### src/rtl/sobol_sched.sv
// Path-major sequencer for the combinational Sobol generator: walks (path, dim)
// over a block of paths and registers each draw into a one-deep valid/ready stage.
module sobol_sched #(
    parameter int M  = 50,
    parameter int DW = $clog2(M)
) (
    input  logic          clk,
    input  logic          rst,
    input  logic          start,
    input  logic          abort,
    input  logic [31:0]   n_base,
    input  logic [31:0]   n_paths,
    output logic [31:0]   sobol_n,
    output logic [DW-1:0] sobol_dim,
    input  logic [31:0]   sobol_in,
    output logic          out_valid,
    input  logic          out_ready,
    output logic [31:0]   out_data,
    output logic [31:0]   out_path,
    output logic [DW-1:0] out_dim,
    output logic          out_last,
    output logic          busy,
    output logic          done
);

    // state | meaning
    // IDLE  | waiting for start
    // RUN   | issuing draws, one per accepted slot
    // DRAIN | final draw loaded, waiting for the consumer to take it
    // DONE  | one-cycle done pulse, then back to IDLE
    typedef enum logic [1:0] {
        IDLE  = 2'd0,
        RUN   = 2'd1,
        DRAIN = 2'd2,
        DONE  = 2'd3
    } state_t;

    state_t        state;
    state_t        state_nxt;
    logic [31:0]   path_ctr;
    logic [DW-1:0] dim_ctr;
    logic [31:0]   remaining;

    logic          accept;
    logic          load;
    logic          clr_out;
    logic          dim_wrap;
    logic          is_last;

    assign dim_wrap  = (dim_ctr == DW'(M - 1));
    assign is_last   = dim_wrap && (remaining == 32'd1);

    assign sobol_n   = path_ctr;
    assign sobol_dim = dim_ctr;
    assign busy      = (state == RUN) || (state == DRAIN);
    assign done      = (state == DONE);

    always_ff @(posedge clk) begin
        if (rst) begin
            state <= IDLE;
        end else begin
            state <= state_nxt;
        end
    end

    // abort outranks both the load in RUN and the handshake exit from DRAIN
    always_comb begin
        state_nxt = state;
        accept    = 1'b0;
        load      = 1'b0;
        clr_out   = 1'b0;
        case (state)
            IDLE: begin
                if (start) begin
                    if (n_paths == 32'd0) begin
                        state_nxt = DONE;
                    end else begin
                        accept    = 1'b1;
                        state_nxt = RUN;
                    end
                end
            end
            RUN: begin
                if (abort) begin
                    clr_out   = 1'b1;
                    state_nxt = IDLE;
                end else if (!out_valid || out_ready) begin
                    load = 1'b1;
                    if (is_last) begin
                        state_nxt = DRAIN;
                    end
                end
            end
            DRAIN: begin
                if (abort) begin
                    clr_out   = 1'b1;
                    state_nxt = IDLE;
                end else if (out_valid && out_ready) begin
                    clr_out   = 1'b1;
                    state_nxt = DONE;
                end
            end
            DONE: begin
                state_nxt = IDLE;
            end
            default: begin
                state_nxt = IDLE;
            end
        endcase
    end

    always_ff @(posedge clk) begin
        if (rst) begin
            path_ctr  <= 32'd0;
            dim_ctr   <= '0;
            remaining <= 32'd0;
            out_valid <= 1'b0;
            out_last  <= 1'b0;
            out_data  <= 32'd0;
            out_path  <= 32'd0;
            out_dim   <= '0;
        end else begin
            if (accept) begin
                path_ctr  <= n_base;
                dim_ctr   <= '0;
                remaining <= n_paths;
            end
            if (load) begin
                out_data  <= sobol_in;
                out_path  <= path_ctr;
                out_dim   <= dim_ctr;
                out_valid <= 1'b1;
                out_last  <= is_last;
                if (dim_wrap) begin
                    dim_ctr   <= '0;
                    path_ctr  <= path_ctr + 32'd1;
                    remaining <= remaining - 32'd1;
                end else begin
                    dim_ctr <= dim_ctr + DW'(1);
                end
            end
            if (clr_out) begin
                out_valid <= 1'b0;
                out_last  <= 1'b0;
            end
        end
    end

endmodule
### config.mk
export PLATFORM = ihp-sg13g2
export DESIGN_NAME = sobol_sched
export DESIGN_NICKNAME = d
export VERILOG_FILES = /design/src/rtl/sobol_sched.sv
export SDC_FILE = /design/constraint.sdc
export NUM_CORES = 1
export LEC_CHECK = 0
export ABC_AREA = 1
export BUFFER_PORTS_ARGS = -buffer_cell sg13g2_buf_2
export CAP_MARGIN = 25
export CORE_UTILIZATION = 53
export DETAILED_ROUTE_END_ITERATION = 6
export PLACE_DENSITY = 0.84
export SLEW_MARGIN = 20
export SYNTH_ARGS = -nofsm -noshare
export SYNTH_HDL_FRONTEND = slang
export SYNTH_SLANG_ARGS = --single-unit
### constraint.sdc
create_clock -name clk -period 2.4 [get_ports clk]
set_clock_uncertainty 0.2 [all_clocks]
set_input_delay 0.48 -clock clk [delete_from_list [all_inputs] [get_ports clk]]
set_output_delay 0.48 -clock clk [all_outputs]
set_load 0.01 [all_outputs]
### ihp-sg13g2_excerpts/config.mk
# Excerpt of ihp-sg13g2/config.mk
# The design's config.mk overrides what is set with ?=.
export DONT_USE_CELLS += \
sg13g2_lgcp_1 \
sg13g2_sighold \
sg13g2_slgcp_1 \
sg13g2_dfrbp_2
export IO_PLACER_V ?= Metal2
export IO_PLACER_H ?= Metal3
export CORE_MARGIN ?= 17.5
export PLACE_DENSITY ?= 0.65
export MIN_ROUTING_LAYER    ?= Metal2
export MAX_ROUTING_LAYER    ?= Metal5
### ihp-sg13g2_excerpts/tech.lef
# Excerpt of ihp-sg13g2/lef/sg13g2_tech.lef
LAYER Metal1
  TYPE ROUTING ;
  DIRECTION HORIZONTAL ;
  PITCH 0.42 ;
  WIDTH 0.16 ;
END Metal1
LAYER Metal2
  TYPE ROUTING ;
  DIRECTION VERTICAL ;
  PITCH 0.48 ;
  WIDTH 0.20 ;
END Metal2
LAYER Metal3
  TYPE ROUTING ;
  DIRECTION HORIZONTAL ;
  PITCH 0.42 ;
  WIDTH 0.20 ;
END Metal3
LAYER Metal4
  TYPE ROUTING ;
  DIRECTION VERTICAL ;
  PITCH 0.48 ;
  WIDTH 0.20 ;
END Metal4
LAYER Metal5
  TYPE ROUTING ;
  DIRECTION HORIZONTAL ;
  PITCH 0.42 ;
  WIDTH 0.20 ;
END Metal5
# Excerpt of ihp-sg13g2/lef/sg13g2_stdcell.lef
SITE CoreSite
  CLASS CORE ;
  SIZE 0.48 BY 3.78 ;
END CoreSite
### ihp-sg13g2_excerpts/setRC.tcl
# Excerpt of ihp-sg13g2/setRC.tcl
# kohm/um and pF/um, for estimates until the routed wires are extracted.
set_layer_rc -layer Metal2 -resistance 2.53519E-03 -capacitance 1.69121E-04
set_layer_rc -layer Metal3 -resistance 1.54329E-03 -capacitance 1.82832E-04
set_layer_rc -layer Metal4 -resistance 6.31424E-04 -capacitance 1.66454E-04
set_layer_rc -layer Metal5 -resistance 6.84051E-04 -capacitance 8.57431E-05
set_wire_rc -signal -resistance 2.07259E-03 -capacitance 1.73072E-04
set_wire_rc -clock -resistance 2.48603E-03 -capacitance 1.44812E-04
### ihp-sg13g2_excerpts/cells.lib
/* Parts of the Liberty data used for synthesis and timing (excerpt, values as in the source). It
   holds, for a selection of cell families, the type with the most instances after synthesis (run
   1). Some cells of the worst setup path after synthesis (run 1) are included. Delay tables are
   given for some arcs of that path, cut to the rows and columns near its slews and loads.
   Everything else is left out. */
/* ihp-sg13g2/lib/sg13g2_stdcell_typ_1p20V_25C.lib */
library (sg13g2_stdcell_typ_1p20V_25C) {
  delay_model : table_lookup;
  capacitive_load_unit (1,pf);
  leakage_power_unit : "1pW";
  time_unit : "1ns";
  voltage_unit : "1V";
  input_threshold_pct_fall : 50;
  input_threshold_pct_rise : 50;
  nom_temperature : 25;
  nom_voltage : 1.2;
  output_threshold_pct_fall : 50;
  output_threshold_pct_rise : 50;
  slew_lower_threshold_pct_fall : 20;
  slew_lower_threshold_pct_rise : 20;
  slew_upper_threshold_pct_fall : 80;
  slew_upper_threshold_pct_rise : 80;
  operating_conditions (sg13g2_stdcell_typ_1p20V_25C) {
    process : 1;
    temperature : 25;
    voltage : 1.2;
  }
  lu_table_template (TIMING_DELAY_7x7ds1) {
    variable_1 : input_net_transition;
    variable_2 : total_output_net_capacitance;
  }
  cell (sg13g2_a21oi_1) {
    area : 9.072;
    cell_leakage_power : 114.477;
    pin (Y) {
      direction : "output";
      function : "!((A1*A2)+B1)";
      max_capacitance : 0.3;
      timing () {
        related_pin : "A1";
        timing_sense : negative_unate;
        timing_type : combinational;
        cell_fall (TIMING_DELAY_7x7ds1) {
          index_1 ("0.0186, 0.0966");
          index_2 ("0.001, 0.0234");
          values ( \
            "0.0394872, 0.134277", \
            "0.0686326, 0.176287" \
          );
        }
      }
    }
    pin (A1) {
      direction : "input";
      capacitance : 0.00301392;
      rise_capacitance : 0.00298592;
      fall_capacitance : 0.00304192;
    }
    pin (A2) {
      direction : "input";
      capacitance : 0.00304949;
      rise_capacitance : 0.00309582;
      fall_capacitance : 0.00300316;
    }
    pin (B1) {
      direction : "input";
      capacitance : 0.00287829;
      rise_capacitance : 0.0029488;
      fall_capacitance : 0.00280779;
    }
  }
  cell (sg13g2_dfrbpq_1) {
    area : 48.9888;
    cell_leakage_power : 510.516;
    pin (Q) {
      direction : "output";
      function : "IQ";
      max_capacitance : 0.3;
    }
    pin (CLK) {
      direction : "input";
      capacitance : 0.00276968;
      rise_capacitance : 0.00296935;
      fall_capacitance : 0.00253673;
    }
    pin (D) {
      direction : "input";
      capacitance : 0.00141962;
      rise_capacitance : 0.00140953;
      fall_capacitance : 0.00142972;
    }
    pin (RESET_B) {
      direction : "input";
      capacitance : 0.00508666;
      rise_capacitance : 0.00509659;
      fall_capacitance : 0.00507838;
    }
    ff (IQ,IQN) {
      clear : "RESET_B'";
      clocked_on : "CLK";
      next_state : "D";
    }
  }
  cell (sg13g2_inv_1) {
    area : 5.4432;
    cell_leakage_power : 63.0032;
    pin (Y) {
      direction : "output";
      function : "!(A)";
      max_capacitance : 0.3;
      timing () {
        related_pin : "A";
        timing_sense : negative_unate;
        timing_type : combinational;
        cell_fall (TIMING_DELAY_7x7ds1) {
          index_1 ("0.0186, 0.0966, 0.174");
          index_2 ("0.001, 0.0234");
          values ( \
            "0.0198838, 0.0721482", \
            "0.0396842, 0.11785", \
            "0.0504068, 0.151895" \
          );
        }
      }
    }
    pin (A) {
      direction : "input";
      capacitance : 0.00286745;
      rise_capacitance : 0.0029192;
      fall_capacitance : 0.00281571;
    }
  }
  cell (sg13g2_nand2_1) {
    area : 7.2576;
    pin (Y) {
      direction : "output";
      function : "!(A*B)";
      max_capacitance : 0.3;
      timing () {
        related_pin : "A";
        timing_sense : negative_unate;
        timing_type : combinational;
        cell_fall (TIMING_DELAY_7x7ds1) {
          index_1 ("0.0186, 0.0966, 0.174");
          index_2 ("0.001, 0.0234");
          values ( \
            "0.0301493, 0.124142", \
            "0.0529312, 0.165599", \
            "0.0657727, 0.201198" \
          );
        }
      }
    }
    pin (A) {
      direction : "input";
      capacitance : 0.00288593;
      rise_capacitance : 0.00292764;
      fall_capacitance : 0.00284422;
    }
    pin (B) {
      direction : "input";
      capacitance : 0.00297812;
      rise_capacitance : 0.00309603;
      fall_capacitance : 0.0028602;
    }
  }
  cell (sg13g2_nand3_1) {
    area : 9.072;
    pin (Y) {
      direction : "output";
      function : "!(A*B*C)";
      max_capacitance : 0.3;
      timing () {
        related_pin : "A";
        timing_sense : negative_unate;
        timing_type : combinational;
        cell_rise (TIMING_DELAY_7x7ds1) {
          index_1 ("0.0186, 0.0966");
          index_2 ("0.001, 0.0234");
          values ( \
            "0.0256186, 0.0893872", \
            "0.0492942, 0.132368" \
          );
        }
      }
    }
    pin (A) {
      direction : "input";
      capacitance : 0.00287977;
      rise_capacitance : 0.00291574;
      fall_capacitance : 0.0028438;
    }
    pin (B) {
      direction : "input";
      capacitance : 0.00300949;
      rise_capacitance : 0.00311491;
      fall_capacitance : 0.00290407;
    }
    pin (C) {
      direction : "input";
      capacitance : 0.00297917;
      rise_capacitance : 0.00310025;
      fall_capacitance : 0.00285809;
    }
  }
  cell (sg13g2_nor2_1) {
    area : 7.2576;
    cell_leakage_power : 82.9235;
    pin (Y) {
      direction : "output";
      function : "!(A+B)";
      max_capacitance : 0.3;
    }
    pin (A) {
      direction : "input";
      capacitance : 0.00304068;
      rise_capacitance : 0.00301218;
      fall_capacitance : 0.00306918;
    }
    pin (B) {
      direction : "input";
      capacitance : 0.00291906;
      rise_capacitance : 0.00299277;
      fall_capacitance : 0.00284534;
    }
  }
  cell (sg13g2_nor3_1) {
    area : 9.072;
    pin (Y) {
      direction : "output";
      function : "!(A+B+C)";
      max_capacitance : 0.3;
      timing () {
        related_pin : "B";
        timing_sense : negative_unate;
        timing_type : combinational;
        cell_rise (TIMING_DELAY_7x7ds1) {
          index_1 ("0.0186, 0.0966, 0.174");
          index_2 ("0.001, 0.0234, 0.039");
          values ( \
            "0.0713288, 0.270165, 0.406929", \
            "0.0964829, 0.298894, 0.436026", \
            "0.112423, 0.325133, 0.462346" \
          );
        }
      }
    }
    pin (A) {
      direction : "input";
      capacitance : 0.00301098;
      rise_capacitance : 0.00297013;
      fall_capacitance : 0.00305182;
    }
    pin (B) {
      direction : "input";
      capacitance : 0.00302226;
      rise_capacitance : 0.00301265;
      fall_capacitance : 0.00303188;
    }
    pin (C) {
      direction : "input";
      capacitance : 0.00289876;
      rise_capacitance : 0.00297618;
      fall_capacitance : 0.00282134;
    }
  }
  cell (sg13g2_nor3_2) {
    area : 16.3296;
    pin (Y) {
      direction : "output";
      function : "!(A+B+C)";
      max_capacitance : 0.6;
      timing () {
        related_pin : "C";
        timing_sense : negative_unate;
        timing_type : combinational;
        cell_rise (TIMING_DELAY_7x7ds1) {
          index_1 ("0.0186, 0.0966, 0.174");
          index_2 ("0.001, 0.0468, 0.078");
          values ( \
            "0.0462979, 0.253526, 0.390759", \
            "0.0695274, 0.282839, 0.420789", \
            "0.0837911, 0.313448, 0.451341" \
          );
        }
      }
    }
    pin (A) {
      direction : "input";
      capacitance : 0.00575969;
      rise_capacitance : 0.00569391;
      fall_capacitance : 0.00582547;
    }
    pin (B) {
      direction : "input";
      capacitance : 0.0057518;
      rise_capacitance : 0.00575015;
      fall_capacitance : 0.00575344;
    }
    pin (C) {
      direction : "input";
      capacitance : 0.00557185;
      rise_capacitance : 0.00574315;
      fall_capacitance : 0.00540054;
    }
  }
  cell (sg13g2_o21ai_1) {
    area : 9.072;
    cell_leakage_power : 126.64;
    pin (Y) {
      direction : "output";
      function : "!((A1+A2)*B1)";
      max_capacitance : 0.3;
    }
    pin (A1) {
      direction : "input";
      capacitance : 0.00337155;
      rise_capacitance : 0.00346418;
      fall_capacitance : 0.00327892;
    }
    pin (A2) {
      direction : "input";
      capacitance : 0.0033406;
      rise_capacitance : 0.00352754;
      fall_capacitance : 0.00315366;
    }
    pin (B1) {
      direction : "input";
      capacitance : 0.00320963;
      rise_capacitance : 0.00329962;
      fall_capacitance : 0.00311964;
    }
  }
}
# [Cells and area after synthesis (run 1), for the excerpt's cell types]
[synth_cell_usage] lib_cell="dfrbpq_1" count=144 area_um2=7054.4
[synth_cell_usage] lib_cell="a21oi_1" count=135 area_um2=1224.7
[synth_cell_usage] lib_cell="o21ai_1" count=117 area_um2=1061.4
[synth_cell_usage] lib_cell="inv_1" count=112 area_um2=609.6
[synth_cell_usage] lib_cell="nor2_1" count=62 area_um2=450.0
[synth_cell_usage] lib_cell="nand2_1" count=53 area_um2=384.7
[synth_cell_usage] lib_cell="nor3_1" count=27 area_um2=244.9
[synth_cell_usage] lib_cell="nand3_1" count=24 area_um2=217.7
[synth_cell_usage] lib_cell="nor3_2" count=5 area_um2=81.6
[synth_cell_usage] lib_cell="other types (19)" count=159 area_um2=1639.5
[synth_cell_usage] lib_cell="all cells" count=838 area_um2=12968.7

# [Cell delays on the worst setup path before layout (run 1)]
# No wires, ideal clock.
[synth_launch] path_kind="input to register" input_arrival_ns=0.4800
[synth_path_arcs] lib_cell="nor3_1" pins="B -> Y" edges="fall -> rise" input_slew_ns=0.0000 load_cap_pF=0.0062 cell_delay_ns=0.1115
[synth_path_arcs] lib_cell="inv_1" pins="A -> Y" edges="rise -> fall" input_slew_ns=0.1180 load_cap_pF=0.0058 cell_delay_ns=0.0606
[synth_path_arcs] lib_cell="nor2_1" pins="B -> Y" edges="fall -> rise" input_slew_ns=0.0422 load_cap_pF=0.0052 cell_delay_ns=0.0680
[synth_path_arcs] lib_cell="inv_1" pins="A -> Y" edges="rise -> fall" input_slew_ns=0.0654 load_cap_pF=0.0148 cell_delay_ns=0.0734
[synth_path_arcs] lib_cell="nor2_2" pins="A -> Y" edges="fall -> rise" input_slew_ns=0.0586 load_cap_pF=0.0112 cell_delay_ns=0.0836
[synth_path_arcs] lib_cell="nand2_1" pins="B -> Y" edges="rise -> fall" input_slew_ns=0.0697 load_cap_pF=0.0085 cell_delay_ns=0.0852
[synth_path_arcs] lib_cell="nor2b_1" pins="A -> Y" edges="fall -> rise" input_slew_ns=0.0661 load_cap_pF=0.0087 cell_delay_ns=0.0974
[synth_path_arcs] lib_cell="nand2_2" pins="A -> Y" edges="rise -> fall" input_slew_ns=0.0964 load_cap_pF=0.0116 cell_delay_ns=0.0766
[synth_path_arcs] lib_cell="nor3_2" pins="C -> Y" edges="fall -> rise" input_slew_ns=0.0601 load_cap_pF=0.0140 cell_delay_ns=0.1182
[synth_path_arcs] lib_cell="nand2_2" pins="A -> Y" edges="rise -> fall" input_slew_ns=0.1271 load_cap_pF=0.0082 cell_delay_ns=0.0740
[synth_path_arcs] lib_cell="nor3_2" pins="C -> Y" edges="fall -> rise" input_slew_ns=0.0551 load_cap_pF=0.0112 cell_delay_ns=0.1039
[synth_path_arcs] lib_cell="nand2_1" pins="A -> Y" edges="rise -> fall" input_slew_ns=0.1101 load_cap_pF=0.0028 cell_delay_ns=0.0648
[synth_path_arcs] lib_cell="nand3_1" pins="A -> Y" edges="fall -> rise" input_slew_ns=0.0458 load_cap_pF=0.0030 cell_delay_ns=0.0401
[synth_path_arcs] lib_cell="a21oi_1" pins="A1 -> Y" edges="rise -> fall" input_slew_ns=0.0478 load_cap_pF=0.0014 cell_delay_ns=0.0523
[synth_capture] arrival_time_ns=1.5894 required_ns=2.0740 slack_ns=0.4846

==> run_results.csv, run 1 <==
group,metric,value,unit
run_status,status,"finished, violations left",
run_status,violations,"max-fanout violations",
worst_setup_path,r2r_slack,240,ps
worst_setup_path,reg2reg_to,"sobol_n[31]",
floorplan,initial_core_util,53.6,%
worst_setup_path,r2r_start,"sobol_n[1]",
global_routing,first_global_vias,7230,
logic_synthesis,seq_area_frac_synth,54.4,%
place,io_buffers,212,
pwr,total_power,7.33,mW
drt,drcViolationCount,0,
hold_path,hold_depth,2,
worst_setup_path,critPathMaxStageDelay,240,ps
worst_setup_path,crit_path_end_kind,"flop",
global_routing,grt_remaining_overflow,0,
hold_path,min_path_type,"in2reg",
clock_network,path_clk_slew,20,ps
logic_synthesis,synth.cell_area,13000,sq um
pwr,p_clk_share,39.0,%
finish,fin_nets,1377,
finish,fin_util,73.6,%
worst_setup_path,crit_required,2450,ps
drt,viasPerCell,5.53,
floorplan,die_h,191,um
global_routing,globalRouteTotalUtil,11.3,%
logic_synthesis,yosys_warnings,1,
timing,fin_tns_setup,0,ps
timing,setup_viol,0,
drt,first_pass_iters,5,
hold_path,holdPathEnd,"state[1]",
worst_setup_path,crit_path_top_delay_cell,"nor3_2",
place,hpwl,24700,um
timing,drv_fanout,1,
clock_network,cts.sinks,144,
finish,syn2layout_area_growth,37.2,%
worst_setup_path,crit_arrival,2210,ps
drt,wl_metal4,1040,um
finish,final_common_cell,"buf_2",
floorplan,die_area,36600,sq um
drt,num_vias,7128,
timing,worst_slew_pin_slew,304,ps
place,dpl_cell_area,16200,sq um
logic_synthesis,synth_xor_xnor_area_share,0.895,%
flow_run,maxCapViolCount,0,
timing,relSlewSlack,87.9,%
logic_synthesis,synth-compound-area-share,21.3,%
timing,finalMaxSlewViolations,0,
worst_setup_path,reg2reg_depth,13,
floorplan,chipWidth,191,um
clock_network,cts_tree,"done",
timing,min_period_over_period,90.2,%
pwr,sw_frac_of_total,19.9,%
worst_setup_path,worstPathCellList,"nand2_2 > nor2b_2 > nand2_2 > nor3_2 > nand4_1 > nor3_2 > nand4_1 > nor3_2 > nand2_2 > nor2_2 > nand3_1 > nor2b_1 > nor2b_2",
global_routing,grt_pass1_wl,48000,um
place,gp_congestion,0.508,
logic_synthesis,synth_comb_area_leader,"compound AO/OA/AOI/OAI gates",
drt,wl_metal2,16400,um
hold_path,hold_start,"rst",
logic_synthesis,ys_ff_latch,144,
finish,drive_gt1_share,22.5,%
timing,min_period,2160,ps
pwr,vdd_drop_max,5.13,mV
logic_synthesis,yosys.area_share.simple,16.0,%
drt,wirelength,31100,um
clock_network,cts.hold.buffers_added,0,
logic_synthesis,synthMuxAreaShare,0,%
place,placed_cells,1223,
drt,ant_nets,0,
pwr,p_comb_share,10.8,%
worst_setup_path,critPathMaxFanout,6,
worst_setup_path,crit_type,"reg2reg",
finish,final_area,17800,sq um
clock_network,cts_buffers,49,
clock_network,cts_buffer_depth,3,
logic_synthesis,syn_inst,838,
global_routing,grt_max_degree,17,
pwr,seqPwrFrac,50.1,%
drt,drt_iter0_markers,421,
logic_synthesis,yosysUniqueCellTypes,28,
worst_setup_path,worstSetupStartpointType,"flop",
pwr,power.internal,5.87,mW
floorplan,rows,41,
pwr,p_leak,512,nW
floorplan,tap-cell-count,0,
pwr,power.density,412,nW/um^2
floorplan,ios,213,
drt,wl_metal3,13700,um
pwr,p_sw,1.46,mW
global_routing,antenna_found_initial,0,
drt,wire_per_inst,24.1,um
finish,n_antenna_cell,0,
worst_setup_path,critPathBufInv,0,
logic_synthesis,postSynthAreaPerCell,15.5,sq um
timing,hold_violations,0,
timing,fmax,462,MHz
timing,rsz0062_at_grt,"no",
finish,final_cell_mix,"buf_2, dfrbpq_1, tiehi",
worst_setup_path,crit_family,"simple AND/OR/NAND/NOR gates",
clock_network,insertion_delay,360,ps
clock_network,cts.htree.levels,5,
clock_network,cts-root-buf,"buf_8",
finish,final_cells,1290,
floorplan,core_area,24200,sq um
==> timing repair <==
action,4_1_cts,5_1_grt
setup buffers,0,2
endpoints found under the hold margin,0,0
resized for setup,0,1
endpoints found under the setup margin,0,2
==> metal layers <==
| layer | global-route usage, % | up-vias | share of wire [%] |
|---|---|---|---|
| Metal3 | 17.9 | 185 | 44 |
| Metal4 | 0 | 2 | 3.3 |
| Metal1 | - | 3734 | - |
| Metal2 | 28.4 | 3207 | 53 |
| Metal5 | 0 | - | 0.013 |
==> synthesized netlist by cell type <==
library cell | count | area share (%)
a21oi_1 | 135 | 9.4
and3_1 | 1 | 0.098
inv_1 | 112 | 4.7
nor3_1 | 27 | 1.9
nor2b_2 | 2 | 0.20
o21ai_1 | 117 | 8.2
tiehi | 1 | 0.056
nor2_2 | 3 | 0.25
dfrbpq_1 | 144 | 54
nand2_2 | 6 | 0.50
buf_1 | 48 | 2.7
a21o_1 | 7 | 0.69
xnor2_1 | 7 | 0.78
and2_1 | 3 | 0.21
nor4_2 | 1 | 0.17
a221oi_1 | 13 | 1.5
nor2b_1 | 5 | 0.35
nor4_1 | 21 | 1.8
a22oi_1 | 18 | 1.5
nor2_1 | 62 | 3.5
and4_1 | 1 | 0.11
nand2_1 | 53 | 3.0
nor3_2 | 5 | 0.63
nand2b_1 | 9 | 0.63
nand3b_1 | 5 | 0.49
nand4_1 | 7 | 0.59
xor2_1 | 1 | 0.11
nand3_1 | 24 | 1.7
==> cell type report <==
type | instances | area [sq um]
clock buffers | 49 | 1500
clock inverters | 16 | 87.1
fillers | 1132 | 6390
inverters | 112 | 610
multi-input cells | 533 | 4950
flip-flops and latches | 144 | 7050
tie cells | 144 | 1050
repair buffers | 292 | 2530
==> power groups by stage <==
stage / sequential (mW) / combinational, mW / clock (mW)
6_report: 3.67 / 0.795 / 2.86
5_1_grt: 3.69 / 0.882 / 3.01
4_1_cts: 3.67 / 0.788 / 2.89
3_5_place_dp: 3.70 / 0.783 / 0
3_3_place_gp: 3.69 / 0.767 / 0
2_1_floorplan: 3.71 / 0.393 / 0
==> metrics by stage <==
stage | hold slack (ps) | worst slack, ps
floorplan | 77.1 | 485
global placement | 89.0 | 87.8
detailed placement | 91.5 | 2.49
CTS | 51.7 | 181
global route | 41.9 | 21.4
finish | 76.8 | 235
==> cells by family (layout without fill, tap and decap cells) <==
logic type	after synthesis	count (layout)
AOI/OAI and AO/OA	290	290
and+or+nand+nor	235	235
buffers and inverters	160	469
DFF	144	144
xor gates and xnor gates	8	8
other	1	144
==> worst register-to-register path, delay by kind of cell (launching register included) <==
kind / cells / stage delay [ps]
flops: 1 / 220
simple gates: 13 / 1630
==> sequential cells by signal, indices dropped and copies added, names as in the netlist <==
register,flops
sobol_n,32
state,2
out_path,32
sobol_dim,6
out_valid,1
out_data,32
out_dim,6
out_last,1
remaining,32
==> worst max-delay path by stage <==
stage	start	endpoint	slack (ps)	cells after the start
6_report	sobol_n[1]	sobol_n[31]	240	13
5_1_grt	sobol_n[1]	sobol_n[31]	20	13
4_1_cts	remaining[1]	remaining[31]	180	14
3_5_place_dp	abort	out_data[7]	2	12
3_3_place_gp	abort	out_data[9]	90	12
2_1_floorplan	abort	remaining[27]	480	14
Note: power is estimated with default switching activity, not from simulation.
==> run 2: changes to the inputs <==
- RECOVER_POWER: unset -> 100
- SETUP_SLACK_MARGIN: unset -> 0.02
==> run_results.csv, run 2 (synthesis results as in run 1) <==
group,metric,value,unit
run_status,status,"finished, violations left",
run_status,violations,"max-fanout violations",
timing,relSlewSlack,87.9,%
worst_setup_path,crit_arrival,2240,ps
clock_network,cts-root-buf,"buf_8",
clock_network,path_clk_slew,30,ps
clock_network,cts.sinks,144,
drt,ant_nets,0,
finish,final_cell_mix,"buf_1, dfrbpq_1, tiehi",
worst_setup_path,crit_path_end_kind,"flop",
worst_setup_path,crit_family,"buffers and inverters",
pwr,p_leak,504,nW
floorplan,rows,41,
timing,setup_viol,0,
worst_setup_path,crit_type,"reg2reg",
clock_network,insertion_delay,360,ps
finish,fillers,1214,
floorplan,die_h,191,um
timing,rsz0062_at_grt,"no",
flow_run,maxCapViolCount,0,
floorplan,die_area,36600,sq um
global_routing,grt_pass1_wl,48000,um
timing,fin_tns_setup,0,ps
pwr,power.density,415,nW/um^2
global_routing,grt_max_degree,17,
finish,final_common_cell,"buf_1",
worst_setup_path,critPathBufInv,8,
finish,drive_gt1_share,13.2,%
hold_path,hold_start,"rst",
drt,viasPerCell,5.53,
timing,worst_slew_pin_slew,303,ps
place,gp_congestion,0.508,
global_routing,globalRouteTotalUtil,11.3,%
finish,n_antenna_cell,0,
worst_setup_path,crit_required,2440,ps
timing,hold_violations,0,
drt,drcViolationCount,0,
finish,fin_nets,1377,
global_routing,first_global_vias,7230,
timing,setup_slack,197,ps
hold_path,hold_depth,2,
timing,drv_fanout,1,
place,io_buffers,212,
worst_setup_path,r2r_start,"state[0]",
worst_setup_path,reg2reg_depth,12,
worst_setup_path,r2r_slack,200,ps
drt,wire_per_inst,24.1,um
pwr,p_sw,1.46,mW
worst_setup_path,worstPathCellList,"inv_1 > nor3_1 > inv_1 > nor2_1 > buf_1 > buf_1 > buf_1 > buf_1 > buf_1 > buf_1 > o21ai_1 > a21oi_1",
pwr,total_power,7.29,mW
pwr,sw_frac_of_total,20.0,%
worst_setup_path,crit_top_cell,"buf_1",
hold_path,min_path_type,"in2reg",
hold_path,holdPathEnd,"state[1]",
timing,finalMaxSlewViolations,0,
clock_network,cts_tree,"done",
clock_network,cts_buffer_depth,3,
floorplan,ios,213,
worst_setup_path,critPathMaxFanout,8,
worst_setup_path,crit_path_top_delay_cell,"dfrbpq_1",
timing,min_period_over_period,91.8,%
clock_network,cts_buffers,49,
pwr,p_comb_share,10.3,%
drt,drt_iter0_markers,358,
pwr,p_clk_share,39.3,%
clock_network,cts.htree.levels,5,
floorplan,chipWidth,191,um
place,pre_cts_ws,2.49,ps
drt,wirelength,31100,um
pwr,vdd_drop_max,5.21,mV
pwr,power.internal,5.83,mW
floorplan,tap-cell-count,0,
floorplan,initial_core_util,53.6,%
pwr,seqPwrFrac,50.3,%
drt,first_pass_iters,5,
worst_setup_path,worstSetupStartpointType,"flop",
finish,syn2layout_area_growth,35.4,%
floorplan,core_area,24200,sq um
worst_setup_path,reg2reg_to,"out_data[7]",
global_routing,antenna_found_initial,0,
global_routing,grt_remaining_overflow,0,
drt,num_vias,7137,
timing,min_period,2200,ps
place,hpwl,24700,um
timing,fmax,454,MHz
worst_setup_path,critPathMaxStageDelay,230,ps
run 2: cell count changes in the layout (fill, tap and decap cells not counted):
cell    delta
buf_4      -1
nor3_1     +1
nor3_2     -1
buf_1    +119
buf_2    -118
run 2: area by class of cell:
type	count	area (sq um)	area share (%)
Clock buffer	49	1500	8.57
Clock inverter	16	87.1	0.496
Inverter	112	610	3.47
Multi-Input combinational cell	533	4950	28.2
Sequential cell	144	7050	40.2
Tie cell	144	1050	5.95
Timing Repair Buffer	292	2310	13.2
run 2: worst max path at each step:
stage                 startpoint       endpoint  slack, ps  cells after the start
finish                  state[0]    out_data[7]        200                     12
global route        remaining[4]  remaining[27]         10                     16
CTS                 remaining[1]  remaining[31]        180                     14
detailed placement         abort    out_data[7]          2                     12
global placement           abort    out_data[9]         90                     12
floorplan                  abort  remaining[27]        480                     14
run 2: stage by stage:
stage               utilization [%]  instances  hold WS [ps]  area [sq um]
CTS                            73.5       1288          51.7         17800
global route                   72.6       1290          41.9         17600
detailed placement             66.9       1223          91.5         16200
global placement               66.9       1223          89.0         16200
floorplan                         -        981          77.1         14000
finish                         72.6       1290          76.0         17600
run 2: power groups by stage:
stage	sequential [mW]	clock, mW	combinational (mW)
after floorplan	3.71	0	0.393
after global placement	3.69	0	0.767
after detailed placement	3.70	0	0.783
after CTS	3.67	2.89	0.788
after global routing	3.69	3.01	0.842
final	3.67	2.87	0.754
run 2: routing by layer:
metal	GRT usage, %	vias up	wire, um
Metal5	0	-	4
Metal4	0	2	1050
Metal3	17.9	186	13700
Metal2	28.4	3212	16400
Metal1	-	3737	-
run 2: timing repair:
| action | 4_1_cts | 5_1_grt |
|---|---|---|
| hold buffers | 0 | 0 |
| setup endpoints to repair | 0 | 2 |
| setup buffers | 0 | 2 |
| gates resized for setup | 0 | 1 |
| hold endpoints to repair | 0 | 0 |
==> run 3: changes to the inputs <==
- REMOVE_ABC_BUFFERS: unset -> 1
==> run_results.csv, run 3 (synthesis results as in run 1) <==
group,metric,value,unit
floorplan,die_h,191,um
finish,final_cells,1292,
worst_setup_path,critPathMaxFanout,6,
pwr,total_power,7.30,mW
global_routing,antenna_found_initial,0,
pwr,p_sw,1.47,mW
global_routing,globalRouteTotalUtil,11.8,%
pwr,power.density,416,nW/um^2
worst_setup_path,worstSetupStartpointType,"flop",
hold_path,holdPathEnd,"out_data[17]",
timing,rsz0062_at_grt,"no",
clock_network,path_clk_slew,30,ps
hold_path,hold_start,"sobol_in[17]",
clock_network,cts_tree,"done",
global_routing,grt_max_degree,17,
pwr,p_clk_share,39.4,%
finish,final_area,17600,sq um
clock_network,cts.hold.buffers_added,0,
pwr,p_leak,517,nW
hold_path,hold_depth,3,
worst_setup_path,crit_path_end_kind,"flop",
pwr,p_comb_share,10.4,%
floorplan,tap-cell-count,0,
pwr,power.internal,5.83,mW
pwr,sw_frac_of_total,20.1,%
finish,n_antenna_cell,0,
place,hpwl,24400,um
timing,worst_slew_pin_slew,287,ps
timing,setup_viol,0,
drt,viasPerCell,5.64,
timing,finalMaxSlewViolations,0,
place,placed_cells,1227,
place,io_buffers,212,
floorplan,chipWidth,191,um
clock_network,cts.htree.levels,5,
timing,relSlewSlack,88.6,%
finish,final_cell_mix,"buf_1, dfrbpq_1, tiehi",
floorplan,initial_core_util,53.6,%
run_status,violations,"max-fanout violations",
place,gp_congestion,0.528,
finish,final_common_cell,"buf_1",
worst_setup_path,crit_path_top_delay_cell,"nor3_2",
floorplan,rows,41,
clock_network,cts-root-buf,"buf_8",
clock_network,cts.sinks,144,
clock_network,cts_buffer_depth,3,
worst_setup_path,critPathBufInv,0,
timing,min_period_over_period,90.2,%
worst_setup_path,crit_type,"reg2reg",
clock_network,cts_buffers,49,
finish,fillers,1156,
hold_path,min_path_type,"in2reg",
floorplan,core_area,24200,sq um
pwr,seqPwrFrac,50.3,%
worst_setup_path,r2r_slack,240,ps
worst_setup_path,crit_required,2450,ps
timing,drv_fanout,1,
worst_setup_path,critPathMaxStageDelay,260,ps
clock_network,insertion_delay,370,ps
finish,drive_gt1_share,13.0,%
finish,fin_util,72.6,%
drt,num_vias,7283,
floorplan,ios,213,
pwr,vdd_drop_max,4.09,mV
floorplan,die_area,36600,sq um
drt,ant_nets,0,
flow_run,maxCapViolCount,0,
run_status,status,"finished, violations left",
drt,first_pass_iters,5,
global_routing,grt_remaining_overflow,0,
worst_setup_path,worstPathCellList,"nand2_2 > nor2b_2 > nand2_2 > nor3_2 > nand4_1 > nor3_2 > nand4_1 > nor3_2 > nand2_2 > nor2_2 > nand3_1 > nor2b_1 > nor2b_2",
timing,fmax,462,MHz
worst_setup_path,reg2reg_to,"sobol_n[31]",
drt,drcViolationCount,0,
global_routing,first_global_vias,7207,
timing,hold_violations,0,
worst_setup_path,crit_family,"simple AND/OR/NAND/NOR gates",
drt,drt_iter0_markers,500,
timing,min_period,2160,ps
finish,syn2layout_area_growth,35.4,%
drt,wirelength,32200,um
finish,fin_nets,1379,
worst_setup_path,reg2reg_depth,13,
global_routing,grt_pass1_wl,49600,um
worst_setup_path,r2r_start,"sobol_n[1]",
worst_setup_path,crit_arrival,2220,ps
drt,wire_per_inst,24.9,um
place,dpl_cell_area,16200,sq um
-- run 3: cell count changes in the layout (fill, tap and decap cells not counted), sizes merged --
cell  before  now
buf      341  343
-- run 3: layout make-up --
cell class	count	area [sq um]	share of cell area, %
timing repair buffer	294	2320	13.2
tie	144	1050	5.95
clock inverter	16	87.1	0.496
multi-input combinational	533	4940	28.1
sequential	144	7050	40.2
inverter	112	610	3.47
clock buffer	49	1500	8.56
-- run 3: timing repair --
| item | in CTS | in global routing |
|---|---|---|
| resized for setup | 0 | 2 |
| setup buffers | 0 | 0 |
| endpoints found under the setup margin | 0 | 4 |
-- run 3: worst reg2reg max path, delay by kind of cell (launching register included) --
family | cells | stage delay [ps]
flip-flops | 1 | 220
AND/OR/NAND/NOR | 13 | 1630
-- run 3: routing by layer --
| metal | routed length (um) | track usage [%] | vias up |
|---|---|---|---|
| Metal1 | - | - | 3740 |
| Metal4 | 1450 | 0.280 | 2 |
| Metal2 | 16500 | 30.0 | 3290 |
| Metal3 | 14200 | 18.1 | 251 |
| Metal5 | 6 | 0 | - |
-- run 3: stage by stage --
step           setup TNS [ps]  hold WS (ps)  setup WS (ps)
2_1_floorplan         -341430          76.0          -3270
5_1_grt                     0          47.9           18.5
6_report                    0          76.1            236
3_3_place_gp                0          90.1           2.89
3_5_place_dp             -209           101          -80.0
4_1_cts                     0          49.8            178
-- run 3: power groups by stage --
| stage | logic [mW] | registers, mW | clock network [mW] |
|---|---|---|---|
| 2_1_floorplan | 0.397 | 3.71 | 0 |
| 3_3_place_gp | 0.769 | 3.69 | 0 |
| 3_5_place_dp | 0.784 | 3.70 | 0 |
| 4_1_cts | 0.799 | 3.67 | 2.89 |
| 5_1_grt | 0.849 | 3.69 | 3.02 |
| 6_report | 0.759 | 3.67 | 2.87 |
-- run 3: how the worst max path moves through the flow --
stage	start	cells after the start	to	slack (ps)
after global placement	n_paths[18]	9	remaining[0]	3
final	sobol_n[1]	13	sobol_n[31]	240
after global routing	state[0]	15	remaining[27]	20
after detailed placement	abort	12	out_data[13]	-80
after CTS	state[0]	12	out_data[13]	180
after floorplan	abort	11	remaining[20]	-3270
